Note: the PDK is modified. The flow below ran on ASAP7 with modified .lib files, in which the cells' delays, pin capacitances and power were randomly rescaled. The results are therefore not those of the original ASAP7. The other PDK files (.lef, .gds, wire RC) are unchanged.

### src/rtl/pc_fetch_unit_pkg.sv
// Shared bus widths, reset vector default and fetch FSM state encodings
// for the PC / instruction-fetch slice.
package pc_fetch_unit_pkg;

  localparam int ADDRESS_BUS_WIDTH    = 16;
  localparam int DATA_BUS_WIDTH       = 16;
  localparam int RESET_VECTOR_DEFAULT = 0;

  typedef enum logic [1:0] {
    S_FETCH = 2'd0,
    S_ISSUE = 2'd1
  } state_t;

endpackage

### src/rtl/pc_fetch_unit_pc_register.sv
// Program counter flop: async reset to RESET_VECTOR, loads i_load_val when i_load.
// Single-cycle update; no backpressure (caller decides when to load).
module pc_fetch_unit_pc_register #(
  parameter int                ADDR_W       = 16,
  parameter logic [ADDR_W-1:0] RESET_VECTOR = '0
) (
  input  logic              clk,
  input  logic              reset_n,
  input  logic              i_load,
  input  logic [ADDR_W-1:0] i_load_val,
  output logic [ADDR_W-1:0] o_pc
);

  logic [ADDR_W-1:0] r_pc;

  always_ff @(posedge clk or negedge reset_n) begin
    if (!reset_n) begin
      r_pc <= RESET_VECTOR;
    end else if (i_load) begin
      r_pc <= i_load_val;
    end
  end

  assign o_pc = r_pc;

endmodule

### src/rtl/pc_fetch_unit.sv
// PC owner and fetch sequencer: one outstanding request, instr_valid one edge after ack.
// Stall drops fetch_req and freezes PC; issued instruction held until instr_ready (drain allowed under stall).
module pc_fetch_unit
  import pc_fetch_unit_pkg::*;
#(
  parameter int                ADDR_W       = ADDRESS_BUS_WIDTH,
  parameter int                DATA_W       = DATA_BUS_WIDTH,
  parameter int                PC_INC       = 1,
  parameter logic [ADDR_W-1:0] RESET_VECTOR = ADDR_W'(RESET_VECTOR_DEFAULT)
) (
  input  logic              clk,
  input  logic              reset_n,
  input  logic              stall,
  input  logic              branch_valid,
  input  logic [ADDR_W-1:0] branch_target,
  output logic              fetch_req,
  input  logic              fetch_ack,
  input  logic [DATA_W-1:0] instr_in,
  output logic [ADDR_W-1:0] pc_out,
  output logic [ADDR_W-1:0] pc_next_seq,
  output logic [DATA_W-1:0] instr_out,
  output logic [ADDR_W-1:0] instr_pc,
  output logic              instr_valid,
  input  logic              instr_ready
);

  state_t            r_state;
  logic [DATA_W-1:0] r_instr_out;
  logic [ADDR_W-1:0] r_instr_pc;
  logic              r_instr_valid;

  logic [ADDR_W-1:0] w_pc;
  logic [ADDR_W-1:0] w_pc_next_seq;
  logic [ADDR_W-1:0] w_pc_load_val;
  logic              w_pc_load;
  logic              w_fetch_req;
  logic              w_fire;

  // Gated by reset_n so the request vanishes the instant reset asserts.
  assign w_fetch_req   = reset_n & (r_state == S_FETCH) & ~stall & ~branch_valid;
  assign w_fire        = w_fetch_req & fetch_ack;
  assign w_pc_next_seq = w_pc + ADDR_W'(PC_INC);
  assign w_pc_load     = branch_valid | w_fire;
  assign w_pc_load_val = branch_valid ? branch_target : w_pc_next_seq;

  pc_fetch_unit_pc_register #(
    .ADDR_W      (ADDR_W),
    .RESET_VECTOR(RESET_VECTOR)
  ) u_pc_register (
    .clk       (clk),
    .reset_n   (reset_n),
    .i_load    (w_pc_load),
    .i_load_val(w_pc_load_val),
    .o_pc      (w_pc)
  );

  // Branch wins over everything: any captured or in-flight instruction is dropped.
  always_ff @(posedge clk or negedge reset_n) begin
    if (!reset_n) begin
      r_state       <= S_FETCH;
      r_instr_out   <= '0;
      r_instr_pc    <= '0;
      r_instr_valid <= 1'b0;
    end else if (branch_valid) begin
      r_state       <= S_FETCH;
      r_instr_valid <= 1'b0;
    end else begin
      case (r_state)
        S_FETCH: begin
          if (w_fire) begin
            r_instr_out   <= instr_in;
            r_instr_pc    <= w_pc;
            r_instr_valid <= 1'b1;
            r_state       <= S_ISSUE;
          end
        end
        S_ISSUE: begin
          if (instr_ready) begin
            r_instr_valid <= 1'b0;
            r_state       <= S_FETCH;
          end
        end
        default: begin
          r_instr_valid <= 1'b0;
          r_state       <= S_FETCH;
        end
      endcase
    end
  end

  assign fetch_req   = w_fetch_req;
  assign pc_out      = w_pc;
  assign pc_next_seq = w_pc_next_seq;
  assign instr_out   = r_instr_out;
  assign instr_pc    = r_instr_pc;
  assign instr_valid = r_instr_valid;

endmodule

### config.mk
export PLATFORM = asap7
export DESIGN_NAME = pc_fetch_unit
export DESIGN_NICKNAME = d
export VERILOG_FILES = /design/src/rtl/pc_fetch_unit_pkg.sv /design/src/rtl/pc_fetch_unit_pc_register.sv /design/src/rtl/pc_fetch_unit.sv
export SDC_FILE = /design/constraint.sdc
export NUM_CORES = 1
export LEC_CHECK = 0
export ABC_AREA = 1
export BC_NLDM_LIB_FILES = /design/modified/asap7sc7p5t_AO_RVT_FF_nldm_211120.lib /design/modified/asap7sc7p5t_INVBUF_RVT_FF_nldm_220122.lib /design/modified/asap7sc7p5t_OA_RVT_FF_nldm_211120.lib /design/modified/asap7sc7p5t_SIMPLE_RVT_FF_nldm_211120.lib /design/modified/asap7sc7p5t_SEQ_RVT_FF_nldm_220123.lib
export BUFFER_PORTS_ARGS = -buffer_cell BUFx3_ASAP7_75t_R
export CORE_MARGIN = 2.5
export CORE_UTILIZATION = 43
export CORNER = BC
export DETAILED_ROUTE_END_ITERATION = 10
export PLACE_DENSITY = 0.7
export SYNTH_ARGS = -nofsm -noshare
export SYNTH_HDL_FRONTEND = slang
export SYNTH_SLANG_ARGS = --single-unit
### constraint.sdc
# times in ps, capacitances in fF
create_clock -name clk -period 360 [get_ports clk]
set_input_delay 72 -clock clk [delete_from_list [all_inputs] [get_ports clk]]
set_output_delay 72 -clock clk [all_outputs]
set_load 1 [all_outputs]
### asap7_excerpts/config.mk
# Some lines of asap7/config.mk
# A value set with ?= is a default, which the design's own settings replace.
export DONT_USE_CELLS          = *x1p*_ASAP7* *xp*_ASAP7*
export DONT_USE_CELLS          += SDF* ICG*
export PLACE_DENSITY ?= 0.60
export MIN_ROUTING_LAYER       ?= M2
export MIN_CLK_ROUTING_LAYER   ?= M4
export MAX_ROUTING_LAYER       ?= M7
### asap7_excerpts/tech.lef
# Some lines of asap7/lef/asap7_tech_1x_201209.lef
LAYER M2
  TYPE ROUTING ;
  DIRECTION HORIZONTAL ;
  WIDTH 0.018 ;
  PITCH 0.045 0.036 ;
END M2
LAYER M3
  TYPE ROUTING ;
  DIRECTION VERTICAL ;
  PITCH 0.036 ;
  WIDTH 0.018 ;
END M3
LAYER M4
  TYPE ROUTING ;
  DIRECTION HORIZONTAL ;
  PITCH 0.048 ;
  WIDTH 0.024 ;
END M4
LAYER M5
  TYPE ROUTING ;
  DIRECTION VERTICAL ;
  PITCH 0.048 ;
  WIDTH 0.024 ;
END M5
LAYER M6
  TYPE ROUTING ;
  DIRECTION HORIZONTAL ;
  PITCH 0.064 ;
  WIDTH 0.032 ;
END M6
LAYER M7
  TYPE ROUTING ;
  DIRECTION VERTICAL ;
  PITCH 0.064 ;
  WIDTH 0.032 ;
  TYPE ROUTING ;
  DIRECTION VERTICAL ;
END M7
# Some lines of asap7/lef/asap7sc7p5t_28_R_1x_220121a.lef
SITE asap7sc7p5t
  CLASS CORE ;
  SIZE 0.054 BY 0.270 ;
END asap7sc7p5t
### asap7_excerpts/setRC.tcl
# Some lines of asap7/setRC.tcl
# Resistance in kohm and capacitance in fF, per um of wire. Final timing uses extracted values instead.
set_layer_rc -layer M2 -resistance 4.62311E-02 -capacitance 1.84542E-01
set_layer_rc -layer M3 -resistance 3.63251E-02 -capacitance 1.53955E-01
set_layer_rc -layer M4 -resistance 2.03083E-02 -capacitance 1.89434E-01
set_layer_rc -layer M5 -resistance 1.93005E-02 -capacitance 1.71593E-01
set_layer_rc -layer M6 -resistance 1.18619E-02 -capacitance 1.76146E-01
set_layer_rc -layer M7 -resistance 1.25311E-02 -capacitance 1.47030E-01
set_wire_rc -signal -resistance 3.23151E-02 -capacitance 1.73323E-01
set_wire_rc -clock -resistance 5.13971E-02 -capacitance 1.44549E-01
### asap7_excerpts/modified/cells.lib
/* Modified .lib (not the original ASAP7 values) */
/* Excerpt of the modified library that the flow read. It holds, for a selection of cell families,
   the type with the most instances after synthesis of run 1. It also covers part of the worst setup
   path after layout of run 1. Delay tables are given for some arcs of that path, cut to the rows
   and columns near its slews and loads. Further tables are examples, with their first few index
   points only. Units and nominal conditions, the same in each file, are given once. Everything else
   is left out. */
/* /design/modified/asap7sc7p5t_AO_RVT_FF_nldm_211120.lib (modified) */
library (asap7sc7p5t_AO_RVT_FF_nldm_211120) {
  delay_model : table_lookup;
  capacitive_load_unit (1,ff);
  leakage_power_unit : "1pW";
  time_unit : "1ps";
  voltage_unit : "1V";
  nom_voltage : 0.77;
  lu_table_template (delay_template_7x7_x1) {
    variable_1 : input_net_transition;
    variable_2 : total_output_net_capacitance;
  }
  power_lut_template (power_template_7x7_x1) {
    variable_1 : input_transition_time;
    variable_2 : total_output_net_capacitance;
  }
  cell (AO21x2_ASAP7_75t_R) {
    area : 0.10206;
    leakage_power () {
      value : 232.31;
    }
    pin (Y) {
      direction : output;
      function : "(A1 * A2) + (B)";
      timing () {
        related_pin : "A1";
        timing_sense : positive_unate;
        timing_type : combinational;
        cell_rise (delay_template_7x7_x1) {
          index_1 ("5, 10, 20");
          index_2 ("1.44, 2.88");
          values ( \
            "8.98848, 10.5071", \
            "9.54438, 11.0627", \
            "10.5909, 12.1063" \
          );
        }
      }
      internal_power () {
        related_pin : "B";
        when : "(!A1 * !A2)";
        rise_power (power_template_7x7_x1) {
          index_1 ("5, 10");
          index_2 ("1.44, 2.88");
          values ( \
            "0.134521, 0.141256", \
            "0.127706, 0.132883" \
          );
        }
      }
    }
    pin (A1) {
      direction : input;
      capacitance : 0.700188;
    }
    pin (A2) {
      direction : input;
      capacitance : 0.718181;
    }
    pin (B) {
      direction : input;
      capacitance : 0.718466;
    }
  }
}
/* /design/modified/asap7sc7p5t_INVBUF_RVT_FF_nldm_220122.lib (modified) */
library (asap7sc7p5t_INVBUF_RVT_FF_nldm_211120) {
  lu_table_template (delay_template_7x7_x1) {
    variable_1 : input_net_transition;
    variable_2 : total_output_net_capacitance;
  }
  cell (BUFx2_ASAP7_75t_R) {
    area : 0.0729;
    leakage_power () {
      value : 169.608;
    }
    pin (Y) {
      direction : output;
      function : "A";
    }
    pin (A) {
      direction : input;
      capacitance : 0.530879;
    }
  }
  cell (BUFx3_ASAP7_75t_R) {
    area : 0.08748;
    pin (Y) {
      direction : output;
      function : "A";
      timing () {
        related_pin : "A";
        timing_sense : positive_unate;
        timing_type : combinational;
        cell_rise (delay_template_7x7_x1) {
          index_1 ("5, 10");
          index_2 ("5.76, 11.52, 23.04");
          values ( \
            "14.7133, 19.5497, 28.9069", \
            "16.0746, 20.9041, 30.2625" \
          );
        }
        cell_fall (delay_template_7x7_x1) {
          index_1 ("40, 80, 160");
          index_2 ("1.44, 2.88, 5.76");
          values ( \
            "19.5258, 21.1061, 23.686", \
            "25.4052, 27.1166, 29.8435", \
            "33.4556, 35.3491, 38.3535" \
          );
        }
      }
    }
    pin (A) {
      direction : input;
      capacitance : 0.638032;
    }
  }
  cell (INVx1_ASAP7_75t_R) {
    area : 0.04374;
    leakage_power () {
      value : 50.2289;
    }
    pin (Y) {
      direction : output;
      function : "!A";
    }
    pin (A) {
      direction : input;
      capacitance : 0.731576;
    }
  }
  cell (INVx3_ASAP7_75t_R) {
    area : 0.0729;
    pin (Y) {
      direction : output;
      function : "!A";
      timing () {
        related_pin : "A";
        timing_sense : negative_unate;
        timing_type : combinational;
        cell_fall (delay_template_7x7_x1) {
          index_1 ("40, 80, 160");
          index_2 ("1.44, 2.88");
          values ( \
            "5.41253, 7.47115", \
            "6.59645, 9.34279", \
            "7.73402, 11.4014" \
          );
        }
      }
    }
    pin (A) {
      direction : input;
      capacitance : 2.09661;
    }
  }
}
/* /design/modified/asap7sc7p5t_OA_RVT_FF_nldm_211120.lib (modified) */
library (asap7sc7p5t_OA_RVT_FF_nldm_211120) {
  lu_table_template (delay_template_7x7_x1) {
    variable_1 : input_net_transition;
    variable_2 : total_output_net_capacitance;
  }
  cell (OAI21x1_ASAP7_75t_R) {
    area : 0.11664;
    leakage_power () {
      value : 166.666;
    }
    pin (Y) {
      direction : output;
      function : "(!A1 * !A2) + (!B)";
      timing () {
        related_pin : "A1";
        timing_sense : negative_unate;
        timing_type : combinational;
        cell_rise (delay_template_7x7_x1) {
          index_1 ("5, 10, 20");
          index_2 ("0.72, 1.44, 2.88");
          values ( \
            "7.85282, 9.82624, 13.6444", \
            "9.40341, 11.3459, 15.1757", \
            "11.9912, 14.3937, 18.4962" \
          );
        }
      }
    }
    pin (A1) {
      direction : input;
      capacitance : 1.46227;
    }
    pin (A2) {
      direction : input;
      capacitance : 1.27313;
    }
    pin (B) {
      direction : input;
      capacitance : 1.62709;
    }
  }
}
/* /design/modified/asap7sc7p5t_SIMPLE_RVT_FF_nldm_211120.lib (modified) */
library (asap7sc7p5t_SIMPLE_RVT_FF_nldm_250407) {
  lu_table_template (delay_template_7x7) {
    variable_1 : input_net_transition;
    variable_2 : total_output_net_capacitance;
  }
  power_lut_template (power_template_7x7) {
    variable_1 : input_transition_time;
    variable_2 : total_output_net_capacitance;
  }
  cell (AND3x1_ASAP7_75t_R) {
    area : 0.08748;
    cell_leakage_power : 76.7339;
    leakage_power () {
      value : 76.7339;
    }
    pin (Y) {
      direction : output;
      function : "(A * B * C)";
      timing () {
        related_pin : "A";
        timing_sense : positive_unate;
        timing_type : combinational;
        cell_rise (delay_template_7x7) {
          index_1 ("5, 10");
          index_2 ("0.72, 1.44, 2.88");
          values ( \
            "11.3844, 13.2347, 16.3941", \
            "12.292, 14.132, 17.2865" \
          );
        }
      }
      internal_power () {
        related_pin : "C";
        rise_power (power_template_7x7) {
          index_1 ("5, 10, 20");
          index_2 ("0.72, 1.44, 2.88");
          values ( \
            "0.31867, 0.327324, 0.337767", \
            "0.309273, 0.317834, 0.32831", \
            "0.300555, 0.306156, 0.315487" \
          );
        }
      }
    }
    pin (A) {
      direction : input;
      capacitance : 0.816653;
    }
    pin (B) {
      direction : input;
      capacitance : 0.765559;
    }
    pin (C) {
      direction : input;
      capacitance : 0.806771;
    }
  }
  cell (NAND2x1_ASAP7_75t_R) {
    area : 0.08748;
    cell_leakage_power : 86.1669;
    leakage_power () {
      value : 86.1669;
    }
    pin (Y) {
      direction : output;
      function : "(!A) + (!B)";
    }
    pin (A) {
      direction : input;
      capacitance : 0.938713;
    }
    pin (B) {
      direction : input;
      capacitance : 0.940078;
    }
  }
  cell (NAND2x2_ASAP7_75t_R) {
    area : 0.1458;
    pin (Y) {
      direction : output;
      function : "(!A) + (!B)";
      timing () {
        related_pin : "B";
        timing_sense : negative_unate;
        timing_type : combinational;
        cell_rise (delay_template_7x7) {
          index_1 ("5, 10, 20");
          index_2 ("1.44, 2.88");
          values ( \
            "5.77172, 7.68267", \
            "7.2099, 9.13813", \
            "9.25497, 11.798" \
          );
        }
      }
    }
    pin (A) {
      direction : input;
      capacitance : 1.82621;
    }
    pin (B) {
      direction : input;
      capacitance : 1.93293;
    }
  }
  cell (NOR2x1_ASAP7_75t_R) {
    area : 0.08748;
    cell_leakage_power : 86.6998;
    leakage_power () {
      value : 86.6998;
    }
    pin (Y) {
      direction : output;
      function : "(!A * !B)";
    }
    pin (A) {
      direction : input;
      capacitance : 1.13302;
    }
    pin (B) {
      direction : input;
      capacitance : 1.14836;
    }
  }
  cell (NOR2x2_ASAP7_75t_R) {
    area : 0.1458;
    pin (Y) {
      direction : output;
      function : "(!A * !B)";
      timing () {
        related_pin : "A";
        timing_sense : negative_unate;
        timing_type : combinational;
        cell_fall (delay_template_7x7) {
          index_1 ("10, 20, 40");
          index_2 ("11.52, 23.04, 46.08");
          values ( \
            "16.0322, 26.552, 47.4906", \
            "18.5215, 29.0532, 50.0311", \
            "23.3927, 34.099, 55.0643" \
          );
        }
      }
    }
    pin (A) {
      direction : input;
      capacitance : 2.19264;
    }
    pin (B) {
      direction : input;
      capacitance : 2.31564;
    }
  }
  cell (TIEHIx1_ASAP7_75t_R) {
    area : 0.04374;
    cell_leakage_power : 2.04104;
    leakage_power () {
      value : 2.04104;
    }
    pin (H) {
      direction : output;
      function : "1";
    }
  }
  cell (XOR2x2_ASAP7_75t_R) {
    area : 0.16038;
    cell_leakage_power : 359.602;
    leakage_power () {
      value : 359.602;
    }
    pin (Y) {
      direction : output;
      function : "(A * !B) + (!A * B)";
      timing () {
        related_pin : "A";
        timing_sense : non_unate;
        timing_type : combinational;
        cell_rise (delay_template_7x7) {
          index_1 ("5, 10");
          index_2 ("1.44, 2.88");
          values ( \
            "14.7867, 16.4416", \
            "15.7259, 17.3835" \
          );
        }
      }
    }
    pin (A) {
      direction : input;
      capacitance : 0.836494;
    }
    pin (B) {
      direction : input;
      capacitance : 0.908662;
    }
  }
}
/* /design/modified/asap7sc7p5t_SEQ_RVT_FF_nldm_220123.lib (modified) */
library (asap7sc7p5t_SEQ_RVT_FF_nldm_220123) {
  lu_table_template (delay_template_7x7) {
    variable_1 : input_net_transition;
    variable_2 : total_output_net_capacitance;
  }
  power_lut_template (passive_power_template_7x1) {
    variable_1 : input_transition_time;
  }
  cell (DFFASRHQNx1_ASAP7_75t_R) {
    area : 0.37908;
    leakage_power () {
      value : 430.916;
    }
    pin (QN) {
      direction : output;
      function : "IQN";
      timing () {
        related_pin : "CLK";
        timing_sense : non_unate;
        timing_type : rising_edge;
        cell_rise (delay_template_7x7) {
          index_1 ("5, 10, 20");
          index_2 ("0.72, 1.44");
          values ( \
            "24.7524, 27.1188", \
            "25.7675, 28.1407", \
            "27.5818, 29.9552" \
          );
        }
      }
    }
    pin (CLK) {
      direction : input;
      capacitance : 0.62894;
      internal_power () {
        when : "(!D * !RESETN * !SETN * !QN)";
        rise_power (passive_power_template_7x1) {
          index_1 ("5, 10, 20");
          values ( \
            "0.27429, 0.270321, 0.266477" \
          );
        }
      }
    }
    pin (D) {
      direction : input;
      capacitance : 0.779286;
    }
    pin (RESETN) {
      direction : input;
      capacitance : 1.00364;
    }
    pin (SETN) {
      direction : input;
      capacitance : 1.45558;
    }
    ff (IQN,IQNN) {
      clear : "!SETN";
      clocked_on : "CLK";
      next_state : "!D";
      preset : "!RESETN";
    }
  }
}
(results with the modified .lib)
-- Word level (Yosys, flattened, before mapping)
Cells that the tools add are included.
- flip-flop bits (word level): 51
- bits of input ports: 38
- output and inout port bits: 66
- word-level logic and storage cells: 28
- add/subtract/negate cells: 1
- equality and inequality tests: 3
- muxes and demuxes: 9
- bitwise gates (word level): 7
- reductions and logical operators: 3
- operators by type and width (cell ; number):
    16-bit by 1-bit adder with 16-bit output, second input constant ; 1
    16-bit 2-to-1 mux ; 1
    2-bit 2-to-1 mux ; 3
    3-bit != test, second input constant ; 2
    1-bit bitwise AND ; 4
    2-bit one-hot mux with 2 select lines ; 1
    1-bit 2-to-1 mux ; 3
    3-bit AND reduction ; 1
    2-bit by 1-bit equality test with 1-bit output, second input constant ; 1
    2-bit zero test ; 1
    1-bit NOT ; 2
    1-bit one-hot mux with 2 select lines ; 1
    2-bit AND reduction ; 1
    1-bit bitwise OR ; 1

-- Depth between registers and ports, before layout
Gate-level depths: netlist of run 1.
- word-level depth: 8
- mapped depth: 8
- gate-level depth less buffers: 6

-- By module
From an unflattened synthesis of run 1, not the netlist that was laid out.
- cells, all modules: 336
- area, all modules: 44.600 µm²
- modules (own cells, without submodules) (module ; times used ; cells an instance ; area each (µm²) ; seq. area each (µm²)):
    pc_fetch_unit ; 1 ; 251 ; 31.609 ; 12.510
    pc_fetch_unit_pc_register ; 1 ; 85 ; 12.991 ; 6.065

-- Worst setup path after synthesis of run 1
Ideal clock, no wire load.
- path type: in2out
- start: input branch_valid
- end: output fetch_req
- data arrival time: 129.7 ps
- required time: 288.0 ps
- setup slack: 158.3 ps
- cell stages on the path: 5
- path buffers: 2
- path through: BUFx6f INVx3 NAND2x2 NOR2x2 BUFx3
- longest elaborated chain between the ends: 2
- RTL lines (element ; RTL line ; text):
    start, declared ; pc_fetch_unit.sv:14 ; input logic branch_valid,
    1-bit NOT (no line) ; - ;
    1-bit bitwise AND ; pc_fetch_unit.sv:40 ; assign w_fetch_req = reset_n & (r_state == S_FETCH) & ~stall & ~branch_valid;
    end, declared ; pc_fetch_unit.sv:16 ; output logic fetch_req,
Every way passes these cells.

-- Final worst setup path of run 1
Ends and elaborated chain as after synthesis.

-- The excerpt's cells in the synthesized netlist of run 1
- instances and area (cell ; number ; area (µm²)):
    INVx1 ; 55 ; 2.406
    DFFASRHQNx1 ; 49 ; 18.575
    AND3x1 ; 34 ; 2.974
    AO21x2 ; 33 ; 3.368
    NOR2x1 ; 16 ; 1.400
    NAND2x1 ; 12 ; 1.050
    XOR2x2 ; 10 ; 1.604
    BUFx2 ; 7 ; 0.510
    NOR2x2 ; 4 ; 0.583
    OAI21x1 ; 3 ; 0.350
    NAND2x2 ; 1 ; 0.146
    BUFx3 ; 1 ; 0.087
    INVx3 ; 1 ; 0.073
    TIEHIx1 ; 1 ; 0.044
    other types (11) ; 58 ; 6.182
    all cells ; 285 ; 39.351

-- Cell delays on the worst setup path of the routed design of run 1
Extracted parasitics: loads include the wires, and delays are computed at the effective capacitance, not at the whole load.
- path type: in2out
- arrival at the input port: 72.0 ps
- arcs (cell ; pins ; edge in and out ; input wire delay (ps) ; input slew (ps) ; load (fF) ; cell delay (ps) ; arrival at the output (ps)):
    BUFx3 ; A -> Y ; rise -> rise ; 0.1 ; 0.2 ; 20.52 ; 23.5 ; 95.6
    INVx3 ; A -> Y ; rise -> fall ; 3.3 ; 44.3 ; 2.60 ; 7.2 ; 106.1
    NAND2x2 ; B -> Y ; fall -> rise ; 0.2 ; 9.5 ; 2.24 ; 8.1 ; 114.3
    NOR2x2 ; A -> Y ; rise -> fall ; 0.2 ; 12.8 ; 36.94 ; 37.0 ; 151.5
    BUFx3 ; A -> Y ; fall -> fall ; 3.7 ; 83.4 ; 1.25 ; 25.5 ; 180.7
- data arrival time: 180.8 ps
- required time: 288.0 ps
- setup slack: 107.2 ps

(results with the modified .lib)
==> summary.md, run 1 <==
| Metric | Value |
|---|---|
| I/O pin total | `about 100` |
| CTS tree | `built` |
| Worst IR drop on VDD | `2630 uV` |
| Critical Path RT | `288 ps` |
| CP arrival | `around 180 ps` |
| Hpwl dp | `approximately 800 um` |
| Via count | `3,010` |
| Max FO, Critical Path | `37` |
| Synth cell count leaders | `55 x INVx1, 49 x DFFASRHQNx1, 34 x AND3x1` |
| Final Slew Violations | `0` |
| Fraction of registers with async set/reset | `1.00` |
| Hold-fix buffers at CTS | `0` |
| # port buffers | `~100` |
| Worst Setup Start Kind | `primary input` |
| Worst hold path depth | `2` |
| Worst rel slew slack | `0.600` |
| Status | `finished clean` |
| CTS Buf Count | `5` |
| Setup Crit Path Kind | `in2out` |
| Site row count | `34` |
| Cells after Synth | `285` |
| GP Congestion | `0.545` |
| Total negative slack | `0 ps` |
| Fmax | `between 3000 and 4000 MHz` |
| Final period util | `0.702` |
| Clock Skews | `5.08 ps` |
| Height of the chip | `14.6 um` |
| Core box area | `87.2 um^2` |
| Chip Width | `~15 um` |
| Clk Latency, worst-skew pair | `around 40 ps` |
| First-pass GRT wire length | `1.57 mm` |
| Die area | `212 um^2` |
| Fin util | `0.596` |
| Largest family of logic cells by synthesized area | `compound AO/OA/AOI/OAI gates` |
| YS warnings | `1` |
| Max Cap Viol | `0` |
| CTS Buffer Depth | `2` |
| Via/cell ratio | `6.03` |
| Area Growth Syn to Fin | `32.1%` |
| Pin count of the biggest net entering global routing | `50` |
| Worst r2r path cells | `5` |
| Clock Sinks | `49` |
| Most used DFF post-synth | `DFFASRHQNx1` |
| Initial detailed-routing violation count | `89` |
| Final nets | `approximately 470` |
| Post-synthesis xor/xnor area fraction | `0.0408` |
| Most numerous cell in the Yosys netlist | `INVx1` |
| # diodes | `0` |
| Total GRT Usage | `0.0585` |
| Avg Cell Area, Syn | `approximately 0.14 um^2` |
| Starting density of the core | `0.451` |
| Vias in the first global route | `a little under 3,000` |
| PD cells | `10,100 nW/um^2` |
| H-tree levels | `2` |
| Wire per inst | `between 2 and 2.5 um` |
| Share of post-route cells with drive strength above 1 | `0.411` |
| Yosys top cell area share | `0.472` |
| Cell area after synthesis | `39.4 um^2` |
| Final min period | `between 200 and 300 ps` |
| Seq/Total Area, Yosys | `0.472` |
| Final setup vio count | `0` |
| Worst-margin pin slew | `128 ps` |
| Antenna-violating nets left | `0` |
| RSZ-0062 raised after global routing | `false` |
| Drt pass-1 iters | `4` |
| Simple-gate share of the synthesized area | `0.189` |
| Power Total | `0.000526 W` |
| Filler instances | `approximately 530` |
| Setup Buffers After CTS | `0` |
| Drt drc | `0` |
| Dominant cells by area after synthesis | `DFFASRHQNx1 47%, AO21x2 8.6%, AND3x1 7.6%, INVx1 6.1%, XOR2x2 4.1%` |
| Clk root buf | `BUFx2` |
| Worst hold path class | `reg2reg` |
| Synth area leader | `DFFASRHQNx1` |
| CP endpoint kind | `output pin` |
| Post-CTS sizing | `0` |
| Flops & latches, synth | `a little under 50` |
| Compound-cell area share of the yosys netlist | `0.194` |
| P_leak | `~47 nW` |
| Clk slew on worst S/H paths | `34 ps` |
| Final Hold Viols | `0` |
| Final WL | `roughly 1.0 mm` |
| Count of different cell masters after synthesis | `25` |
| GRT overflow | `0` |
| Adder-Cell Fraction of Synth Area | `0` |
| Worst Hold Slack | `~32 ps` |
## path summary, 6_finish.rpt
path,slack (ps),from,to
hold / removal,32,instr_out[8]$_DFFE_PN0P_,instr_out[8]$_DFFE_PN0P_
max in group asynchronous,261,reset_n,u_pc_register.o_pc[0]$_DFFE_PN0P_
hold reg to reg,32,instr_out[8]$_DFFE_PN0P_,instr_out[8]$_DFFE_PN0P_
min in group asynchronous,67,reset_n,instr_pc[12]$_DFFE_PN0P_
setup reg to reg,194,instr_valid$_DFFE_PN0P_,instr_pc[0]$_DFFE_PN0P_
setup / recovery,107,branch_valid,fetch_req
## per-stage QoR
step,cells,instance area (um^2),setup WS [ps]
after floorplan,333,41.5,158
after global placement,491,51.1,108
after detailed placement,491,51.1,108
after CTS,499,52.0,108
after global routing,499,52.0,101
final,499,52.0,107
## area by class of cell
type	count	area, um^2	area share
tap	68	1.98	0.0381
timing repair buffer	104	9.10	0.175
sequential	49	18.6	0.357
clock buffer	7	0.831	0.0160
tie	49	2.14	0.0412
multi-input combinational	163	16.7	0.321
clock inverter	1	0.0729	0.00140
inverter	58	2.62	0.0505
## cells by family after synthesis
logic type | Yosys count
other | 1
XOR/XNOR | 10
AO/OA/AOI/OAI | 72
buffers and inverters | 72
flip-flops | 49
AND/OR/NAND/NOR | 81
## cells in the final DEF, fill, tap and decap left out
cell	synthesis	final
AO221x1	4	4
INVx4	1	1
INVx3	1	2
NOR2x1	16	16
AO21x2	33	33
AND2x4	1	1
BUFx2	7	5
TIEHIx1	1	49
INVx1	55	55
XOR2x2	10	10
BUFx12	0	2
AO32x1	1	1
AND3x1	34	34
AOI22x1	3	3
AOI21x1	11	11
AND2x2	13	13
NAND2x2	1	1
DFFASRHQNx1	49	49
INVx2	1	1
OAI21x1	3	3
BUFx3	1	104
NOR2x2	4	4
NAND2x1	12	12
AO21x1	17	17
## worst max-delay path: stages
cell,delay [ps]
BUFx3,24
INVx3,7
NAND2x2,8
NOR2x2,37
BUFx3,25
## power breakdown
part | leakage (nW) | total (W) | internal (W) | switching (W)
combinational | 33.6 | 0.000202 | 0.000101 | 0.000102
sequential | 12.5 | 0.000191 | 0.000172 | 0.0000191
clock | 1.39 | 0.000133 | 0.0000551 | 0.0000775
total | 47.5 | 0.000526 | 0.000328 | 0.000198
## layer usage
layer | wire length, um | share of wire | global-route usage | vias up
M2 | 382 | 0.37 | 0.121 | 1614
M4 | 119 | 0.11 | 0.0331 | 66
M7 | 0 | 0 | 0 | -
M6 | 0 | 0 | 0 | 0
M3 | 447 | 0.43 | 0.105 | 189
M5 | 86 | 0.083 | 0.0300 | 0
M1 | - | - | - | 1141
## flip-flops by register name, summed over array words and instances, names as in the netlist
name	flops
instr_valid	1
instr_out	16
instr_pc	16
u_pc_register.o_pc	16
Note: power is estimated with default switching activity, not from simulation.
==> run 2: changes to the inputs <==
- ABC_AREA: 1 -> 0
- PLACE_DENSITY: 0.7 -> 0.74
- clock period: 360 -> 230 ps (I/O delays scaled with it)
(results with the modified .lib)
==> run 2 against run 1 <==
  * Register-to-register slack got worse by 120 ps
  * Global-route usage about the same
  * Synthesized area down 8.2%
  * Sequential share of layout area increased by 1.2 points
  * Clock skew shrank 0.36 ps
  * Largest cell class unchanged
  * Design area decreased by 3.3%
  * Non-clock buffer count grew 11
  * Largest power group is now registers
  * Clock power is 40% higher
==> summary.md, run 2 <==
| Metric | Value |
|---|---|
| # diodes | `0` |
| Height of the chip | `14.2 um` |
| Sw Ratio | `0.369` |
| CP max-delay cell | `OR5x2` |
| Setup Crit Path Kind | `reg2out` |
| Worst Setup Start Kind | `register` |
| Final period util | `0.989` |
| Most numerous cell in the Yosys netlist | `INVx1` |
| DR top layer | `M5` |
| Dpl cell area | `48.8 um^2` |
| RSZ-0062 raised after global routing | `true` |
| Antenna-violating nets left | `0` |
| Clock Sinks | `about 50` |
| Clk Latency, worst-skew pair | `between 40 and 50 ps` |
| Synth area leader | `DFFASRHQNx1` |
| Worst hold path class | `in2async` |
| Max Cap Viol | `0` |
| Clk root buf | `BUFx2` |
| Cells after DPL | `approximately 460` |
| Clk slew on worst S/H paths | `36 ps` |
| Vias in the first global route | `2,673` |
| Most frequent cells in the layout | `109 x BUFx3, 55 x INVx1, 49 x DFFASRHQNx1, 49 x TIEHIx1, 23 x AND2x2` |
| Final Slew Violations | `0` |
| CTS Buf Count | `5` |
| H-tree levels | `2` |
| Fmax | `roughly 4400 MHz` |
| Seq/Total Area, Yosys | `0.514` |
| P_leak | `48.0 nW` |
| Reg power frac | `0.388` |
| Most used DFF post-synth | `DFFASRHQNx1` |
| YS warnings | `1` |
| Cells after Synth | `247` |
| Flops & latches, synth | `49` |
| Worst IR drop on VDD | `~4700 uV` |
| Final nets | `around 440` |
| Final min period | `around 230 ps` |
| Worst rel slew slack | `0.640` |
| Final Hold Viols | `0` |
| Chip Width | `between 10 and 15 um` |
| # port buffers | `103` |
| I/O pin total | `between 100 and 150` |
| P_int | `0.000511 W` |
| Wire length on M4 | `between 100 and 150 um` |
| PD cells | `16,100 nW/um^2` |
| Filler instances | `roughly 480` |
| Commonest non-fill, non-tap cell in the layout | `BUFx3` |
| Worst-margin pin slew | `between 100 and 150 ps` |
| GRT overflow | `0` |
| Starting density of the core | `0.444` |
| Yosys top cell area share | `0.514` |
| Clock power share | `0.230` |
| Cell area after synthesis | `36.1 um^2` |
| Fraction of registers with async set/reset | `1.00` |
| Drt drc | `0` |
| Worst r2r path cells | `6` |
| GP Congestion | `0.546` |
| Post-Layout Inst Area | `around 50 um^2` |
| Total GRT Usage | `0.0586` |
| Wire per inst | `2.11 um` |
| Pin count of the biggest net entering global routing | `48` |
| Area Growth Syn to Fin | `39.2%` |
| Critical Path RT | `184 ps` |
| Core box area | `a little over 80 um^2` |
| Die area | `201 um^2` |
| DR WL M3 | `477 um` |
| Non-filler cells, final | `~470` |
| First-pass GRT wire length | `1.47 mm` |
| Dominant cells by area after synthesis | `DFFASRHQNx1 51%, INVx1 6.7%, AND2x2 5.6%, AO21x1 5.3%, XNOR2x2 4.4%` |
| Final WL | `995 um` |
| Drt pass-1 iters | `4` |
| Final setup vio count | `0` |
| Synth cell count leaders | `55 x INVx1, 49 x DFFASRHQNx1, 23 x AND2x2` |
| M2 WL | `292 um` |
| Status | `finished clean` |
| Site row count | `33` |
| Hpwl dp | `794 um` |
| Via count | `about 2,900` |
| CTS Buffer Depth | `2` |
| CP arrival | `~180 ps` |
| Avg Cell Area, Syn | `0.146 um^2` |
| Most frequent cell on the critical path | `OR4x1` |
| Crit path cell chain | `OR4x1 > OR5x2 > OR4x1 > XNOR2x1 > BUFx3` |
| CP endpoint kind | `output pin` |
| Max FO, Critical Path | `5` |
| P_sw | `0.000299 W` |
| CP peak stage delay | `33 ps` |
| Via/cell ratio | `6.12` |
| Share of post-route cells with drive strength above 1 | `0.452` |
| Count of different cell masters after synthesis | `26` |
| Initial detailed-routing violation count | `95` |
| CTS tree | `built` |
| Logic pwr share | `0.382` |
| Clock Skews | `4.72 ps` |
==> run 2: layout make-up <==
type / instances / area [um^2] / share of cell area
clock buffers: 6 / 0.598 / 0.0119
tie cells: 49 / 2.14 / 0.0426
clock inverters: 2 / 0.175 / 0.00348
well taps: 66 / 1.92 / 0.0383
multi-input cells: 129 / 14.1 / 0.281
repair buffers: 115 / 10.3 / 0.206
inverters: 55 / 2.41 / 0.0478
flip-flops and latches: 49 / 18.6 / 0.369
==> run 2: through the flow <==
step                      worst slack, ps   util  total power (W)  TNS [ps]  hold slack [ps]
after floorplan                      38.4      -         0.000472         0             24.8
after global placement               29.0  0.600         0.000626         0             25.6
after detailed placement             26.1  0.600         0.000628         0             25.9
after CTS                           0.901  0.614         0.000816         0            0.371
after global routing                -5.07  0.618         0.000843     -12.3             9.24
final                                2.58  0.618         0.000810         0             12.3
==> run 2: worst paths after layout <==
kind	from	to	slack, ps
max in group asynchronous	reset_n	u_pc_register.o_pc[4]$_DFFE_PN0P_	145
setup / recovery	u_pc_register.o_pc[3]$_DFFE_PN0P_	pc_next_seq[11]	3
hold reg to reg	instr_pc[0]$_DFFE_PN0P_	instr_pc[0]$_DFFE_PN0P_	27
setup reg to reg	u_pc_register.o_pc[3]$_DFFE_PN0P_	u_pc_register.o_pc[10]$_DFFE_PN0P_	74
hold / removal	reset_n	instr_valid$_DFFE_PN0P_	12
min in group clk	branch_target[12]	u_pc_register.o_pc[12]$_DFFE_PN0P_	14
==> run 2: logic make-up after synthesis <==
kind of cell	synth area share
simple gates	0.138
compound gates	0.191
buf+inv	0.0969
other cells	0.00121
xor+xnor	0.0585
flops	0.514
==> run 2: power by group through the flow <==
stage	sequential (W)	clock (W)	combinational (W)
floorplan	0.000316	0	0.000156
global placement	0.000321	0	0.000305
detailed placement	0.000322	0	0.000306
CTS	0.000314	0.000189	0.000312
global route	0.000317	0.000198	0.000327
finish	0.000314	0.000186	0.000309
==> run 2: worst max-delay path, delay by kind of cell, from the launching register on <==
| kind | cells | cell delay, ps |
|---|---|---|
| DFF | 1 | 32 |
| and+or+nand+nor | 3 | 86 |
| xor gates and xnor gates | 1 | 11 |
| buffers and inverters | 1 | 12 |
==> run 2: routing by layer <==
metal,GRT usage,vias up
M1,-,1065
M2,0.101,1518
M3,0.121,214
M4,0.0330,87
M5,0.0326,0
M6,0,0
M7,0,-
==> run 2: repair_timing <==
action,CTS,global route
hold buffers,0,1
endpoints found under the hold margin,0,2
setup endpoints to repair,7,6
setup buffers,3,1
resized for setup,1,3
gates cloned,1,0
pin swaps,1,2
==> run 3: changes to the inputs <==
- PLACE_DENSITY: 0.74 -> 0.73
- REMOVE_ABC_BUFFERS: unset -> 1
- SYNTH_HIERARCHICAL: unset -> 1
- SYNTH_MINIMUM_KEEP_SIZE: unset -> 0
(results with the modified .lib)
==> run 3 against run 2 <==
  * Clock-buffer cell count shrank 1
  * Critical path depth is the same
  * Register-to-register slack lost 2 ps
  * Sequential power shrank 2%
  * Die area grew 6.5%
  * Non-clock buffer count shrank 5
  * Sequential share of layout area shrank 1.2 points
==> summary.md, run 3 <==
| Metric | Value |
|---|---|
| Status | `finished clean` |
| CP peak stage delay | `35 ps` |
| Clk slew on worst S/H paths | `40 ps` |
| Worst Setup Start Kind | `register` |
| Most used DFF post-synth | `DFFASRHQNx1` |
| Flops & latches, synth | `49` |
| Worst hold path class | `in2reg` |
| Die area | `roughly 210 um^2` |
| PD cells | `around 17,000 nW/um^2` |
| R2r endpoint | `u_pc_register/o_pc[14]$_DFFE_PN0P_` |
| Final WL | `1.02 mm` |
| Core box area | `87.7 um^2` |
| Commonest non-fill, non-tap cell in the layout | `BUFx3` |
| Yosys top cell area share | `0.467` |
| Worst r2r path cells | `6` |
| P_leak | `49.5 nW` |
| P_sw | `0.000351 W` |
| Final min period | `223 ps` |
| P_int | `0.000517 W` |
| CP arrival | `177 ps` |
| Height of the chip | `14.6 um` |
| YS warnings | `33` |
| CP max-delay cell | `DFFASRHQNx1` |
| # diodes | `0` |
| Clock power share | `0.201` |
| Clk Latency, worst-skew pair | `between 40 and 50 ps` |
| GP Congestion | `slightly above 0.5` |
| CTS Buffer Depth | `2` |
| Pin count of the biggest net entering global routing | `50` |
| Via/cell ratio | `6.04` |
| # port buffers | `103` |
| Final Hold Viols | `0` |
| Final period util | `0.970` |
| Synth area leader | `DFFASRHQNx1` |
| Adder-Cell Fraction of Synth Area | `0` |
| Count of different cell masters after synthesis | `22` |
| Clock Sinks | `a little under 50` |
| Chip Width | `14.6 um` |
| Compound-cell area share of the yosys netlist | `0.154` |
| Fmax | `4480 MHz` |
| Fin util | `0.592` |
| Via count | `3,051` |
| Largest family of logic cells by synthesized area | `simple AND/OR/NAND/NOR gates` |
| Non-filler cells, final | `505` |
| Synth cell count leaders | `55 x INVx1, 49 x DFFASRHQNx1, 37 x AO21x1` |
| Drt drc | `0` |
| Fraction of registers with async set/reset | `1.00` |
| Avg Cell Area, Syn | `around 0.14 um^2` |
| Worst Hold Slack | `16.6 ps` |
| Cells after DPL | `between 400 and 500` |
| RSZ-0062 raised after global routing | `false` |
| Vias in the first global route | `between 2,000 and 3,000` |
| Reg power frac | `0.355` |
| Simple-gate share of the synthesized area | `0.200` |
| Sw Ratio | `0.404` |
| Max Cap Viol | `0` |
| Initial detailed-routing violation count | `65` |
| Antenna-violating nets left | `0` |
| Worst-margin pin slew | `between 100 and 150 ps` |
| CTS Buf Count | `5` |
| Post-synthesis xor/xnor area fraction | `0.0605` |
| Hold-fix buffers at CTS | `0` |
| CP endpoint kind | `output pin` |
| Area Growth Syn to Fin | `30.6%` |
| Cells after Synth | `294` |
| Hpwl dp | `793 um` |
| Final Slew Violations | `0` |
| I/O pin total | `104` |
| Share of post-route cells with drive strength above 1 | `0.412` |
| Logic pwr share | `0.444` |
| Clk root buf | `BUFx2` |
| Worst rel slew slack | `0.590` |
| Clock Skews | `5.25 ps` |
| Site row count | `34` |
| First-pass GRT wire length | `about 1.6 mm` |
| CTS tree | `built` |
| H-tree levels | `2` |
| Worst IR drop on VDD | `about 5800 uV` |
| GRT overflow | `0` |
| Hold Path Sink | `instr_out[5]$_DFFE_PN0P_` |
| Wire per inst | `2.03 um` |
| Crit path cell chain | `INVx1 > AND5x2 > AND5x1 > XOR2x2 > BUFx3` |
| Critical Path RT | `~180 ps` |
| Starting density of the core | `0.453` |
| Most numerous cell in the Yosys netlist | `INVx1` |
| Reg2reg start | `u_pc_register/o_pc[0]$_DFFE_PN0P_` |
| Most frequent cells in the layout | `109 x BUFx3, 54 x INVx1, 49 x DFFASRHQNx1, 49 x TIEHIx1, 37 x AO21x1` |
| Final setup vio count | `0` |
| Max FO, Critical Path | `11` |
| Total GRT Usage | `0.0574` |
| Final nets | `474` |
| Cell area after synthesis | `39.8 um^2` |
| Drt pass-1 iters | `4` |
| Hold Crit Start | `instr_in[5]` |
| Dominant cells by area after synthesis | `DFFASRHQNx1 47%, AO21x1 8.1%, AND3x1 7.5%, INVx1 6.0%, XOR2x2 4.8%` |
| Seq/Total Area, Yosys | `0.467` |
| R2r setup slk | `roughly 72 ps` |
| Setup Crit Path Kind | `reg2out` |
| Worst hold path depth | `3` |
-- run 3: cell count changes after synthesis, moves of 7 or more --
cell,change
AND2x2,-19
AND3x1,+34
AO21x1,+15
AO21x2,+13
AO222x2,-9
NAND2x1,-10
NOR2x1,+16
OR2x2,+13
XNOR2x2,-7
XOR2x2,+11
-- run 3: critical path, delay by kind of cell (launching register included) --
| family | cells | cell delay [ps] |
|---|---|---|
| AND/OR/NAND/NOR | 2 | 53 |
| buffers and inverters | 2 | 28 |
| XOR/XNOR | 1 | 16 |
| flip-flops | 1 | 35 |
-- run 3: cells by family (layout without fill, tap and decap cells) --
kind of cell / Yosys count / count (layout)
AO/OA/AOI/OAI: 65 / 65
flip-flops: 49 / 49
other: 2 / 49
AND/OR/NAND/NOR: 86 / 86
buffers and inverters: 77 / 173
XOR/XNOR: 15 / 15
-- run 3: how the worst max path moves through the flow --
stage / from / to / slack, ps / cells past startpoint
floorplan: fetch_ack / u_pc_register/o_pc[0]$_DFFE_PN0P_ / -34 / 5
global placement: branch_valid / u_pc_register/o_pc[5]$_DFFE_PN0P_ / 52 / 6
detailed placement: branch_valid / u_pc_register/o_pc[6]$_DFFE_PN0P_ / 51 / 6
CTS: u_pc_register/o_pc[1]$_DFFE_PN0P_ / pc_next_seq[13] / 4 / 5
global route: u_pc_register/o_pc[0]$_DFFE_PN0P_ / pc_next_seq[14] / 0.03 / 5
finish: u_pc_register/o_pc[0]$_DFFE_PN0P_ / pc_next_seq[13] / 7 / 5
-- run 3: layer usage --
layer,global-route usage,part of all wire,up-vias,wire (um)
M1,-,-,1169,-
M6,0,0,0,0
M2,0.116,0.36,1636,365
M5,0.0265,0.079,0,81
M3,0.106,0.44,187,452
M4,0.0336,0.12,59,124
M7,0,0,-,0
-- run 3: power by group through the flow --
stage	Combinational, W	Clock, W	Sequential, W
2_1_floorplan	0.000210	0	0.000312
3_3_place_gp	0.000390	0	0.000314
3_5_place_dp	0.000391	0	0.000315
4_1_cts	0.000393	0.000176	0.000308
5_1_grt	0.000409	0.000184	0.000312
6_report	0.000385	0.000175	0.000308
-- run 3: metrics by stage --
step | area [um^2] | setup slack, ps | TNS [ps] | power (W)
after floorplan | 39.6 | -34.2 | -543 | 0.000522
after global placement | 51.3 | 51.6 | 0 | 0.000704
after detailed placement | 51.3 | 51.0 | 0 | 0.000706
after CTS | 51.9 | 3.98 | 0 | 0.000878
after global routing | 51.9 | 0.0318 | 0 | 0.000905
final | 51.9 | 6.91 | 0 | 0.000868
-- run 3: timing repair --
| item | 4_1_cts | 5_1_grt |
|---|---|---|
| setup buffers | 0 | 0 |
| endpoints found under the setup margin | 0 | 3 |
| gates resized for setup | 0 | 1 |
-- run 3: cell type report --
class                   instances  area, um^2
repair buffers                110        9.68
tie cells                      49        2.14
inverters                      55        2.42
fillers                       523        35.8
multi-input cells             166        16.5
clock buffers                   5       0.365
well taps                      68        1.98
flip-flops and latches         49        18.6
clock inverters                 3       0.306
